--- config.mk ---
export PLATFORM = asap7
export DESIGN_NAME = shift_unit_arbiter
export DESIGN_NICKNAME = d
export VERILOG_FILES = /design/src/rtl/shift_unit_arbiter_pkg.sv /design/src/rtl/shift_unit_arbiter_rr.sv /design/src/rtl/shift_unit_arbiter_shifter.sv /design/src/rtl/shift_unit_arbiter.sv
export SDC_FILE = /design/constraint.sdc
export NUM_CORES = 1
export LEC_CHECK = 0
export BUFFER_PORTS_ARGS = -buffer_cell BUFx4_ASAP7_75t_R
export CORE_MARGIN = 1.5
export CORE_UTILIZATION = 45
export CORNER = WC
export CTS_BUF_LIST = BUFx2_ASAP7_75t_R BUFx4_ASAP7_75t_R BUFx8_ASAP7_75t_R
export DETAILED_ROUTE_END_ITERATION = 6
export PLACE_DENSITY = 0.68
export REMOVE_ABC_BUFFERS = 1
export SYNTH_ARGS = -nofsm -noshare
export SYNTH_HDL_FRONTEND = slang
export SYNTH_SLANG_ARGS = --single-unit
--- constraint.sdc ---
# times in ps, capacitances in fF
create_clock -name clk -period 760 [get_ports clk]
set_input_delay 76 -clock clk [delete_from_list [all_inputs] [get_ports clk]]
set_output_delay 76 -clock clk [all_outputs]
set_load 5 [all_outputs]
--- src/rtl/shift_unit_arbiter_pkg.sv ---
// shift_unit_arbiter_pkg: shift operation encodings and widths shared by the shift unit arbiter
package shift_unit_arbiter_pkg;
   localparam int SHIFT_W = 16;
   localparam int SHAMT_W = 4;
   localparam logic [1:0] SIG_NOP = 2'b00;
   localparam logic [1:0] SIG_SLL = 2'b01;
   localparam logic [1:0] SIG_SRL = 2'b10;
   localparam logic [1:0] SIG_SRA = 2'b11;
endpackage

--- src/rtl/shift_unit_arbiter_rr.sv ---
// rr_arbiter: combinational one-hot round-robin grant starting the search at ptr
module rr_arbiter #(
   parameter int N = 2,
   parameter int PW = (N > 1) ? $clog2(N) : 1
) (
   input  logic [N-1:0]  req,
   input  logic [PW-1:0] ptr,
   output logic [N-1:0]  grant
);
   always_comb begin
      grant = '0;
      for (int k = 0; k < N; k++) begin
         if (grant == '0 && req[(int'(ptr) + k) % N])
            grant[(int'(ptr) + k) % N] = 1'b1;
      end
   end
endmodule

--- src/rtl/shift_unit_arbiter_shifter.sv ---
// shifter16_4: 16-bit shifter with 4-bit amount, zero-fill logical and sign-fill arithmetic modes
module shifter16_4
   import shift_unit_arbiter_pkg::*;
(
   input  logic [SHIFT_W-1:0] a,
   input  logic [SHAMT_W-1:0] shf,
   input  logic [1:0]         sigs,
   output logic [SHIFT_W-1:0] b
);
   // Computed apart so the unsigned ternary context cannot turn >>> into a logical shift
   logic signed [SHIFT_W-1:0] sra;
   assign sra = $signed(a) >>> shf;
   always_comb
      b = sigs == SIG_SLL ? a << shf :
          sigs == SIG_SRL ? a >> shf :
          sigs == SIG_SRA ? sra      : a;
endmodule

--- src/rtl/shift_unit_arbiter.sv ---
// shift_unit_arbiter: round-robin sharing of one shifter16_4 among NREQ requesters
//  with a registered one-cycle result and per-requester response backpressure
module shift_unit_arbiter
   import shift_unit_arbiter_pkg::*;
#(
   parameter int NREQ = 2
) (
   input  logic                    clk,
   input  logic                    rst_n,
   input  logic [NREQ-1:0]         req_valid,
   output logic [NREQ-1:0]         req_ready,
   input  logic [NREQ*SHIFT_W-1:0] req_a,
   input  logic [NREQ*SHAMT_W-1:0] req_shft,
   input  logic [NREQ*2-1:0]       req_sigs,
   output logic [NREQ-1:0]         rsp_valid,
   input  logic [NREQ-1:0]         rsp_ready,
   output logic [SHIFT_W-1:0]      rsp_data
);
   localparam int W = SHIFT_W;
   localparam int PW = (NREQ > 1) ? $clog2(NREQ) : 1;
   logic [PW-1:0]      ptr, owner, gidx;
   logic [NREQ-1:0]    grant;
   logic [W-1:0]       sel_a, shf_out, result;
   logic [SHAMT_W-1:0] sel_shft;
   logic [1:0]         sel_sigs;
   logic               full, can_issue, accept;
   rr_arbiter #(.N(NREQ), .PW(PW)) u_arb (
      .req   (req_valid),
      .ptr   (ptr),
      .grant (grant)
   );
   assign full      = |rsp_valid;
   assign can_issue = ~full | rsp_ready[owner];
   assign req_ready = grant & {NREQ{can_issue}};
   assign accept    = |req_ready;
   always_comb begin
      sel_a    = '0;
      sel_shft = '0;
      sel_sigs = SIG_NOP;
      gidx     = '0;
      for (int i = 0; i < NREQ; i++) begin
         if (grant[i]) begin
            sel_a    = req_a[i*W +: W];
            sel_shft = req_shft[i*SHAMT_W +: SHAMT_W];
            sel_sigs = req_sigs[i*2 +: 2];
            gidx     = PW'(i);
         end
      end
   end
   shifter16_4 u_shift (
      .a    (sel_a),
      .shf  (sel_shft),
      .sigs (sel_sigs),
      .b    (shf_out)
   );
   assign result = sel_sigs == SIG_NOP ? sel_a : shf_out;
   // A drain without a refill clears valid but leaves the last data on the bus
   always_ff @(posedge clk or negedge rst_n) begin
      if (!rst_n) begin
         rsp_valid <= '0;
         rsp_data  <= '0;
         owner     <= '0;
         ptr       <= '0;
      end else if (accept) begin
         rsp_valid <= grant;
         rsp_data  <= result;
         owner     <= gidx;
         ptr       <= gidx == PW'(NREQ - 1) ? '0 : gidx + 1'b1;
      end else if (full && rsp_ready[owner]) begin
         rsp_valid <= '0;
      end
   end
endmodule
==> impl_results.md, run 1 <==
- Final HPWL DP: between 1 and 1.5 mm
- Setup TNS: 0 ps
- CTS HTree Levels: 1
- Max Fclk: 1420 MHz
- All-Layer GR Usage: under 10%
- Largest net degree at the start of global routing: 30
- Least-Margin Pin Slew: around 270 ps
- CP dominant cell by count: BUFx2
- Max rail drop VDD: 0.00296 V
- Syn Std Cell Area: ~53 µm²
- CP required: a little over 800 ps
- Setup bufs post-CTS: 0
- Worst path cell trace: NAND2x2 > BUFx2 > NAND3x2 > NAND2x1 > BUFx2 > OA21x2 > AO21x1 > OA222x2 > AO221x1 > OA31x2
- Cell with the most instances after synthesis: AO21x1
- Async S/R FF share, synth: between 90% and 100%
- FF-to-FF Start: ptr$_DFFE_PN0P_
- Setup Viol. Count Final: 0
- Final WL: between 1.5 and 2 mm
- Bufs and invs on worst path: 2
- PwrDens: roughly 5200 nW/µm²
- Top FF cell, synth: DFFASRHQNx1
- Worst slew margin: around 15%
- CTS tree: built
- Initial Util: 46.6%
- # diodes: 0
- Crit path kind: reg -> reg
- Routed length per instance: 2.68 µm
- Fillers: between 600 and 700
- Synth Area per Inst: between 0.1 and 0.15 µm²
- Vias in the first global route: 4457
- Final net count: 559
- Slowest-stage cell, CP: DFFASRHQNx1
- Vias: 5209
- Worst setup path start: ptr$_DFFE_PN0P_
- Critical Path Fanout Max: 21
- Share of layout cells above drive strength 1: roughly 48%
- CP startpoint kind: flop
- Warnings, synthesis: 1
- Global-route wire length before repair: 2.42 mm
- Iteration-0 DRC Markers: 237
- Post-synth top area cell: DFFASRHQNx1
- Crit. End Element: flop
- RSZ-0062 raised after global routing: no
- Remaining Overflow, GRT: 0
- Clock sinks: 20
- Post-layout minimum cycle time: about 700 ps
- Top post-synthesis cells by area: DFFASRHQNx1 (14%), OA211x2 (9.6%), AO21x1 (8.4%), AO221x1 (6.0%), OA21x2 (5.9%)
- Status: complete, no violations
- #FFs+latches synth: 20
- Worst Path Arrival: around 750 ps
- Final Max Tran Viols: 0
- Core ar.: ~110 µm²
- Fin cells: ~590
- PostCTS Resize Cnt: 0
- Area of the multi-input gates: slightly above 40 µm²
- FF/Latch Area: 7.58 µm²
- Gpl congestion: 0.640
- IO Pins: 70
- Sequential area share after synthesis: between 10% and 20%
- Period utilization: ~93%
- CTS max path bufs: 2
- Max Clock Skew: a little under 6 ps
- Leading cell types by count after synthesis: AO21x1 (51), OA211x2 (44), BUFx2 (41), OA21x2 (31), AND2x2 (29)
- Final Hold Vio Count: 0
- Worst path max stage delay: around 140 ps
- Mapped Cells: 450
- Area growth syn-to-layout: 14.7%
- Die Span X: 13.9 µm
- CTS root buffer: BUFx4
- Worst-Skew Late Latency: around 77 ps
- Fin util: a little over half
- Cell leakage power: around 0.62 µW
- TritonCTS Buffers: 3
- PortBufs: just under 70
- Dpl cells: 582
- Post-CTS Hold Buffers: 0
- Final ANT Viol Nets: 0
- Row cnt: 39
- Die Area: approximately 190 µm²
- Yosys top cell area share: between 10 and 15%
- Die Span Y: around 14 µm
- Via density: just under 9
- Clock-pin slew on the worst setup and hold paths: ~37 ps
- Drt drc: 0
- CP top delay family: compound AO/OA/AOI/OAI gates
- Pre-antenna DRT Iters: 4
- Maximum Capacitance Violations: 0
- Synth unique cells: 38
- Worst min path class: in -> async
## cells by family (layout without fill, tap and decap cells)
group,Yosys count,in the layout,synth area share [%]
AO/OA/AOI/OAI,239,239,56.0
AND/OR/NAND/NOR,115,115,20.1
buffers and inverters,75,114,9.58
flip-flops,20,20,14.2
other,1,20,0.0821
## routing by layer
layer	routed length [µm]	share of wire [%]	track usage (%)
M2	583	37	23.1
M3	754	48	18.8
M4	197	13	2.48
M5	35	2.2	1.50
M6	0	0	0
M7	0	0	0
## path summary, 6_finish.rpt
kind	endpoint	slack (ps)	cells past startpoint
min in group clk	rsp_valid[0]$_DFFE_PN0P_	54	3
worst min register to register	rsp_data[12]$_DFFE_PN0P_	85	1
worst min-delay path	rsp_data[0]$_DFFE_PN0P_	3	1
max in group asynchronous	rsp_data[11]$_DFFE_PN0P_	730	1
worst max-delay path	rsp_data[6]$_DFFE_PN0P_	56	10
worst max register to register	rsp_data[6]$_DFFE_PN0P_	56	10
## cell usage in the layout, fill, tap and decap left out, types with 4 or more instances in the layout
cell type,Yosys,final
BUFx4,0,72
AO21x1,51,51
OA211x2,44,44
OA21x2,31,31
AND2x2,29,29
NAND2x1,27,27
INVx1,25,25
AO32x1,23,23
AO221x1,22,22
AND3x1,20,20
DFFASRHQNx1,20,20
TIEHIx1,1,20
AO222x2,14,14
BUFx2,41,14
OR2x2,12,12
OR3x1,10,10
OA22x2,9,9
AOI22x1,8,8
AOI21x1,5,5
AO211x2,5,5
AO22x1,5,5
NOR2x1,5,5
NAND3x1,4,4
AOI211x1,4,4
OA222x2,4,4
OAI21x1,4,4
## per-stage QoR
step	area [µm²]	hold WS (ps)	setup slack [ps]	power, µW
floorplan	50.1	47.8	26.3	241
global placement	60.6	84.2	86.9	298
detailed placement	60.6	85.2	78.4	299
CTS	61.1	4.17	71.3	316
global route	61.1	3.07	43.8	329
finish	61.1	3.21	56.4	318
## cell type report
type,instances,area share (%)
multi-input combinational,354,66.3
inverter,26,1.89
tie,20,1.43
timing repair buffer,84,13.4
clock buffer,4,0.788
tap,78,3.72
sequential,20,12.4
## where the power goes
group	leakage (µW)	total, µW	switching [µW]	internal (µW)
logic	0.564	249	131	118
registers	0.0499	52.1	7.88	44.2
clock network	0.00825	17.1	8.04	9.04
## registers in the layout, summed over array words and instances, names as in the netlist
| register | count |
|---|---|
| ptr | 1 |
| rsp_data | 16 |
| owner | 1 |
| rsp_valid | 2 |
Note: power is estimated with default switching activity, not from simulation.
==> run 2, diff against run 1 <==
==> constraint.sdc (replaced) <==
# times in ps, capacitances in fF
create_clock -name clk -period 726 [get_ports clk]
set_input_delay 72.6 -clock clk [delete_from_list [all_inputs] [get_ports clk]]
set_output_delay 72.6 -clock clk [all_outputs]
set_load 5 [all_outputs]
==> impl_results.md, run 2 (synthesis gave the netlist of run 1 again) <==
- Area growth syn-to-layout: 14.8%
- PostCTS Resize Cnt: 0
- Routing usage on M3: a little under a fifth
- Die Span X: 13.9 µm
- Core ar.: between 100 and 150 µm²
- M2 usage: a little under a quarter
- Drt drc: 0
- Max rail drop VDD: 0.00277 V
- CTS max path bufs: 2
- Final HPWL DP: about 1.3 mm
- Final ANT Viol Nets: 0
- Routed length per instance: 2.76 µm
- Grt peak-use layer: M2
- Critical Path Fanout Max: 22
- Final WL: around 1.6 mm
- Pwr Total: between 300 and 400 µW
- Max Clock Skew: between 4 and 5 ps
- Fillers: around 640
- Maximum Capacitance Violations: 0
- Status: complete, no violations
- Period utilization: between 90% and 100%
- PwrDens: 5410 nW/µm²
- PortBufs: between 60 and 70
- R2r setup slk: 51 ps
- Largest net degree at the start of global routing: 30
- Remaining Overflow, GRT: 0
- DR WL M3: between 700 and 800 µm
- CP startpoint kind: flop
- Least-Margin Pin Slew: between 200 and 300 ps
- CTS HTree Levels: 1
- CTS tree: built
- Global-route wire length before repair: around 2.4 mm
- Worst r2r dst: rsp_data[13]$_DFFE_PN0P_
- Initial Util: between 40% and 50%
- Clock-pin slew on the worst setup and hold paths: roughly 35 ps
- Die Span Y: roughly 14 µm
- Finished Cell Area: 61.1 µm²
- Final Max Tran Viols: 0
- All-Layer GR Usage: approximately a tenth
- Via density: roughly 9.1
- Worst min path class: in -> async
- Worst-Skew Late Latency: 77 ps
- M4 WL: 212 µm
- Post-CTS Hold Buffers: 0
- Max Fclk: 1480 MHz
- Worst Path Arrival: approximately 750 ps
- TritonCTS Buffers: 3
- Fin util: roughly 53%
- Wl on M2: 587 µm
- CP required: around 800 ps
- RSZ-0062 raised after global routing: no
- Row cnt: 39
- Cell leakage power: 0.623 µW
- Commonest non-fill, non-tap cells in the layout: BUFx4 (72), AO21x1 (51), OA211x2 (44)
- Post-layout minimum cycle time: roughly 680 ps
- Biggest regs: rsp_data (16), rsp_valid (2)
- Max reg flops: 16
- Crit. End Element: flop
- M4 usage: about 2.2%
- Worst slew margin: 16.1%
- Setup Viol. Count Final: 0
- CTS root buffer: BUFx4
- Die Area: 193 µm²
- Setup bufs post-CTS: 0
- # diodes: 0
- Post-placement cell area: around 61 µm²
- Place WS: between 60 and 70 ps
- Vias: ~5400
- Largest Register: rsp_data
- Crit path kind: reg -> reg
- Clock sinks: 20
- Vias in the first global route: around 4400
- Fin cells: slightly below 600
- Dpl cells: ~590
- Gpl congestion: 0.633
- FF-to-FF Start: ptr$_DFFE_PN0P_
- Worst Setup Slack, final: 50.9 ps
- Most common cell after layout, fill and taps aside: BUFx4
- Pre-antenna DRT Iters: 4
- Final net count: roughly 560
- Reg2reg path depth: 9
- Final Hold Vio Count: 0
- IO Pins: 70
- Iteration-0 DRC Markers: roughly 300
- Share of layout cells above drive strength 1: a little under 50%
-- run 2: changes by cell type in the layout (fill, tap and decap cells not counted) --
cell	delta
BUFx6f	-1
BUFx2	+1
BUFx3	+2
BUFx8	-1
BUFx5	+1
-- run 2: how the worst max path moves through the flow --
stage,start,end,slack [ps],depth (start not counted)
after CTS,ptr$_DFFE_PN0P_,rsp_data[13]$_DFFE_PN0P_,62,9
after floorplan,ptr$_DFFE_PN0P_,rsp_data[10]$_DFFE_PN0P_,-8,8
final,ptr$_DFFE_PN0P_,rsp_data[13]$_DFFE_PN0P_,51,9
after global routing,ptr$_DFFE_PN0P_,rsp_data[6]$_DFFE_PN0P_,38,10
after detailed placement,ptr$_DFFE_PN0P_,rsp_data[6]$_DFFE_PN0P_,63,10
after global placement,req_valid[0],rsp_data[11]$_DFFE_PN0P_,68,9
-- run 2: power breakdown --
group,total (µW),internal (µW),switching [µW]
logic,262,123,138
clock network,14.2,5.88,8.28
registers,54.7,46.3,8.36
-- run 2: worst max-delay path, stage by stage (launching register included) --
cell	delay, ps
DFFASRHQNx1	138
NAND2x2	44
BUFx2	63
NAND3x1	41
AND2x2	80
OA211x2	81
OR3x1	47
OA211x2	55
OR4x1	59
OA211x2	56
-- run 2: per-layer routing --
layer | vias up | share of wire [%]
M1 | 1892 | -
M2 | 2825 | 36
M3 | 555 | 46
M4 | 87 | 13
M5 | 2 | 4.5
M6 | 0 | 0
M7 | - | 0
-- run 2: cell type report --
cell class	instances	area [µm²]	share of cell area, %
multi-input combinational	354	40.5	66.3
timing repair buffer	87	8.43	13.8
sequential	20	7.58	12.4
tap	78	2.27	3.72
inverter	26	1.15	1.88
tie	20	0.875	1.43
clock buffer	3	0.306	0.501
-- run 2: stage by stage --
step | hold slack (ps) | setup TNS, ps
after global routing | 0.443 | 0
after global placement | 83.7 | 0
after CTS | 2.65 | 0
after floorplan | 44.4 | -11.0
final | 1.77 | 0
after detailed placement | 85.1 | 0
==> run 3, diff against run 2 <==
--- a/config.mk
+++ b/config.mk
@@ -7,11 +7,10 @@
 export LEC_CHECK = 0
 export BUFFER_PORTS_ARGS = -buffer_cell BUFx4_ASAP7_75t_R
 export CORE_MARGIN = 1.5
-export CORE_UTILIZATION = 45
+export CORE_UTILIZATION = 30
 export CORNER = WC
 export CTS_BUF_LIST = BUFx2_ASAP7_75t_R BUFx4_ASAP7_75t_R BUFx8_ASAP7_75t_R
 export DETAILED_ROUTE_END_ITERATION = 6
-export PLACE_DENSITY = 0.68
 export REMOVE_ABC_BUFFERS = 1
 export SYNTH_ARGS = -nofsm -noshare
 export SYNTH_HDL_FRONTEND = slang
==> impl_results.md, run 3 (synthesis gave the netlist of run 1 again) <==
- R2r setup slk: between 30 and 40 ps
- Crit. End Element: flop
- Global-route wire length before repair: 2.56 mm
- Final ANT Viol Nets: 0
- Final Hold Vio Count: 0
- Max Fclk: ~1400 MHz
- Clock sinks: 20
- RSZ-0062 raised after global routing: no
- Post-layout minimum cycle time: ~700 ps
- Vias in the first global route: around 4500
- Finished Cell Area: 62.2 µm²
- Die Span X: 16.3 µm
- Largest Register: rsp_data
- DR WL M3: around 770 µm
- Top sig layer: M5
- Setup Viol. Count Final: 0
- PortBufs: slightly below 70
- Remaining Overflow, GRT: 0
- Post-CTS Hold Buffers: 0
- Critical Path Fanout Max: 20
- Status: complete, no violations
- Worst-Skew Late Latency: roughly 78 ps
- Final WL: between 1.5 and 2 mm
- Row cnt: 48
- CTS HTree Levels: 1
- CP startpoint kind: flop
- Routed length per instance: between 2 and 3 µm
- Worst r2r dst: rsp_data[11]$_DFFE_PN0P_
- Vias: about 5200
- PwrDens: around 5400 nW/µm²
- Max Clock Skew: around 5.2 ps
- Reg2reg path depth: 10
- Via density: 8.57
- Wl on M2: around 670 µm
- CP required: 769 ps
- IO Pins: 70
- Clock-pin slew on the worst setup and hold paths: between 30 and 40 ps
- Largest net degree at the start of global routing: 30
- CTS root buffer: BUFx4
- Die Span Y: approximately 16 µm
- Drt drc: 0
- Critical Path Sink: rsp_data[11]$_DFFE_PN0P_
- Gpl congestion: approximately 0.62
- Maximum Capacitance Violations: 0
- Area growth syn-to-layout: 16.8%
- Pwr Total: about 330 µW
- Iteration-0 DRC Markers: approximately 270
- Core ar.: roughly 170 µm²
- Setup bufs post-CTS: 0
- Pre-antenna DRT Iters: 4
- Most common cell after layout, fill and taps aside: BUFx4
- Share of layout cells above drive strength 1: around 49%
- M4 WL: 207 µm
- FF-to-FF Start: ptr$_DFFE_PN0P_
- Worst Path Arrival: 736 ps
- Worst setup path start: ptr$_DFFE_PN0P_
- Cell leakage power: approximately 0.63 µW
- Period utilization: 95.4%
- CTS tree: built
- CTS max path bufs: 2
- Final net count: ~570
- Die Area: around 270 µm²
- Worst slew margin: a little under half
- TritonCTS Buffers: 3
- All-Layer GR Usage: under 10%
- # diodes: 0
- Final HPWL DP: between 1 and 1.5 mm
- Worst min path class: in -> async
- Max rail drop VDD: ~0.0012 V
- Biggest regs: rsp_data (16), rsp_valid (2)
- Final Max Tran Viols: 0
- Max reg flops: 16
- Crit path kind: reg -> reg
- Initial Util: between 30% and 40%
- Commonest non-fill, non-tap cells in the layout: BUFx4 (72), AO21x1 (51), OA211x2 (44)
- PostCTS Resize Cnt: 0
- Least-Margin Pin Slew: roughly 170 ps
- Post-placement cell area: around 60 µm²
-- run 3: cell types whose count changed in the layout (fill, tap and decap cells not counted) --
cell    before  now
INVx3        0    1
BUFx6f       0    3
BUFx3        2    1
BUFx5        1    0
BUFx2       15   18
-- run 3: cell type report --
class                           instances  area [µm²]
Clock buffer                            3       0.306
Clock inverter                          1      0.0729
Fill cell                             884         110
Inverter                               26        1.15
Multi-Input combinational cell        354        40.5
Sequential cell                        20        7.58
Tap cell                               96        2.80
Tie cell                               20       0.875
Timing Repair Buffer                   91        8.88
-- run 3: critical path: stages, from the launching register on --
cell and delay [ps]:
DFFASRHQNx1 141, NAND2x2 37, BUFx2 66, NAND3x2 55, NAND2x1 71, BUFx2 67, AND2x2 47, AOI221x1 34
OR4x1 64, AO32x1 48, AOI22x1 22
-- run 3: metal layers --
layer	GRT usage, %	up-vias
M2	18.4	2856
M5	1.65	0
M4	2.10	45
M7	0	-
M6	0	0
M3	13.8	434
M1	-	1902
-- run 3: worst min path at each step --
stage                                        start                       end  slack, ps  cells after the start
final                                        rst_n   rsp_data[0]$_DFFE_PN0P_         22                      2
after floorplan                              rst_n         owner$_DFFE_PN0P_         44                      0
after global routing                         rst_n  rsp_valid[0]$_DFFE_PN0P_         21                      2
after CTS                                    rst_n   rsp_data[0]$_DFFE_PN0P_        0.4                      1
after detailed placement  rsp_data[12]$_DFFE_PN0P_  rsp_data[12]$_DFFE_PN0P_         86                      1
after global placement    rsp_data[12]$_DFFE_PN0P_  rsp_data[12]$_DFFE_PN0P_         84                      1
-- run 3: power breakdown --
part           internal, µW  total, µW  switching, µW
logic                   124        264            139
registers              46.2       54.8           8.53
clock network          6.32       15.3           8.99
total                   177        334            156
-- run 3: per-stage QoR --
step / hold WS, ps / std cells / TNS [ps] / setup slack [ps] / utilization [%]
after global routing: 21.3 / 611 / 0 / 13.1 / 36.1
after floorplan: 44.4 / 420 / -11.0 / -7.73 / -
after global placement: 84.5 / 606 / 0 / 62.5 / 35.9
final: 21.8 / 611 / 0 / 33.7 / 36.1
after detailed placement: 86.0 / 606 / 0 / 52.5 / 35.9
after CTS: 0.424 / 610 / 0 / 43.0 / 36.1
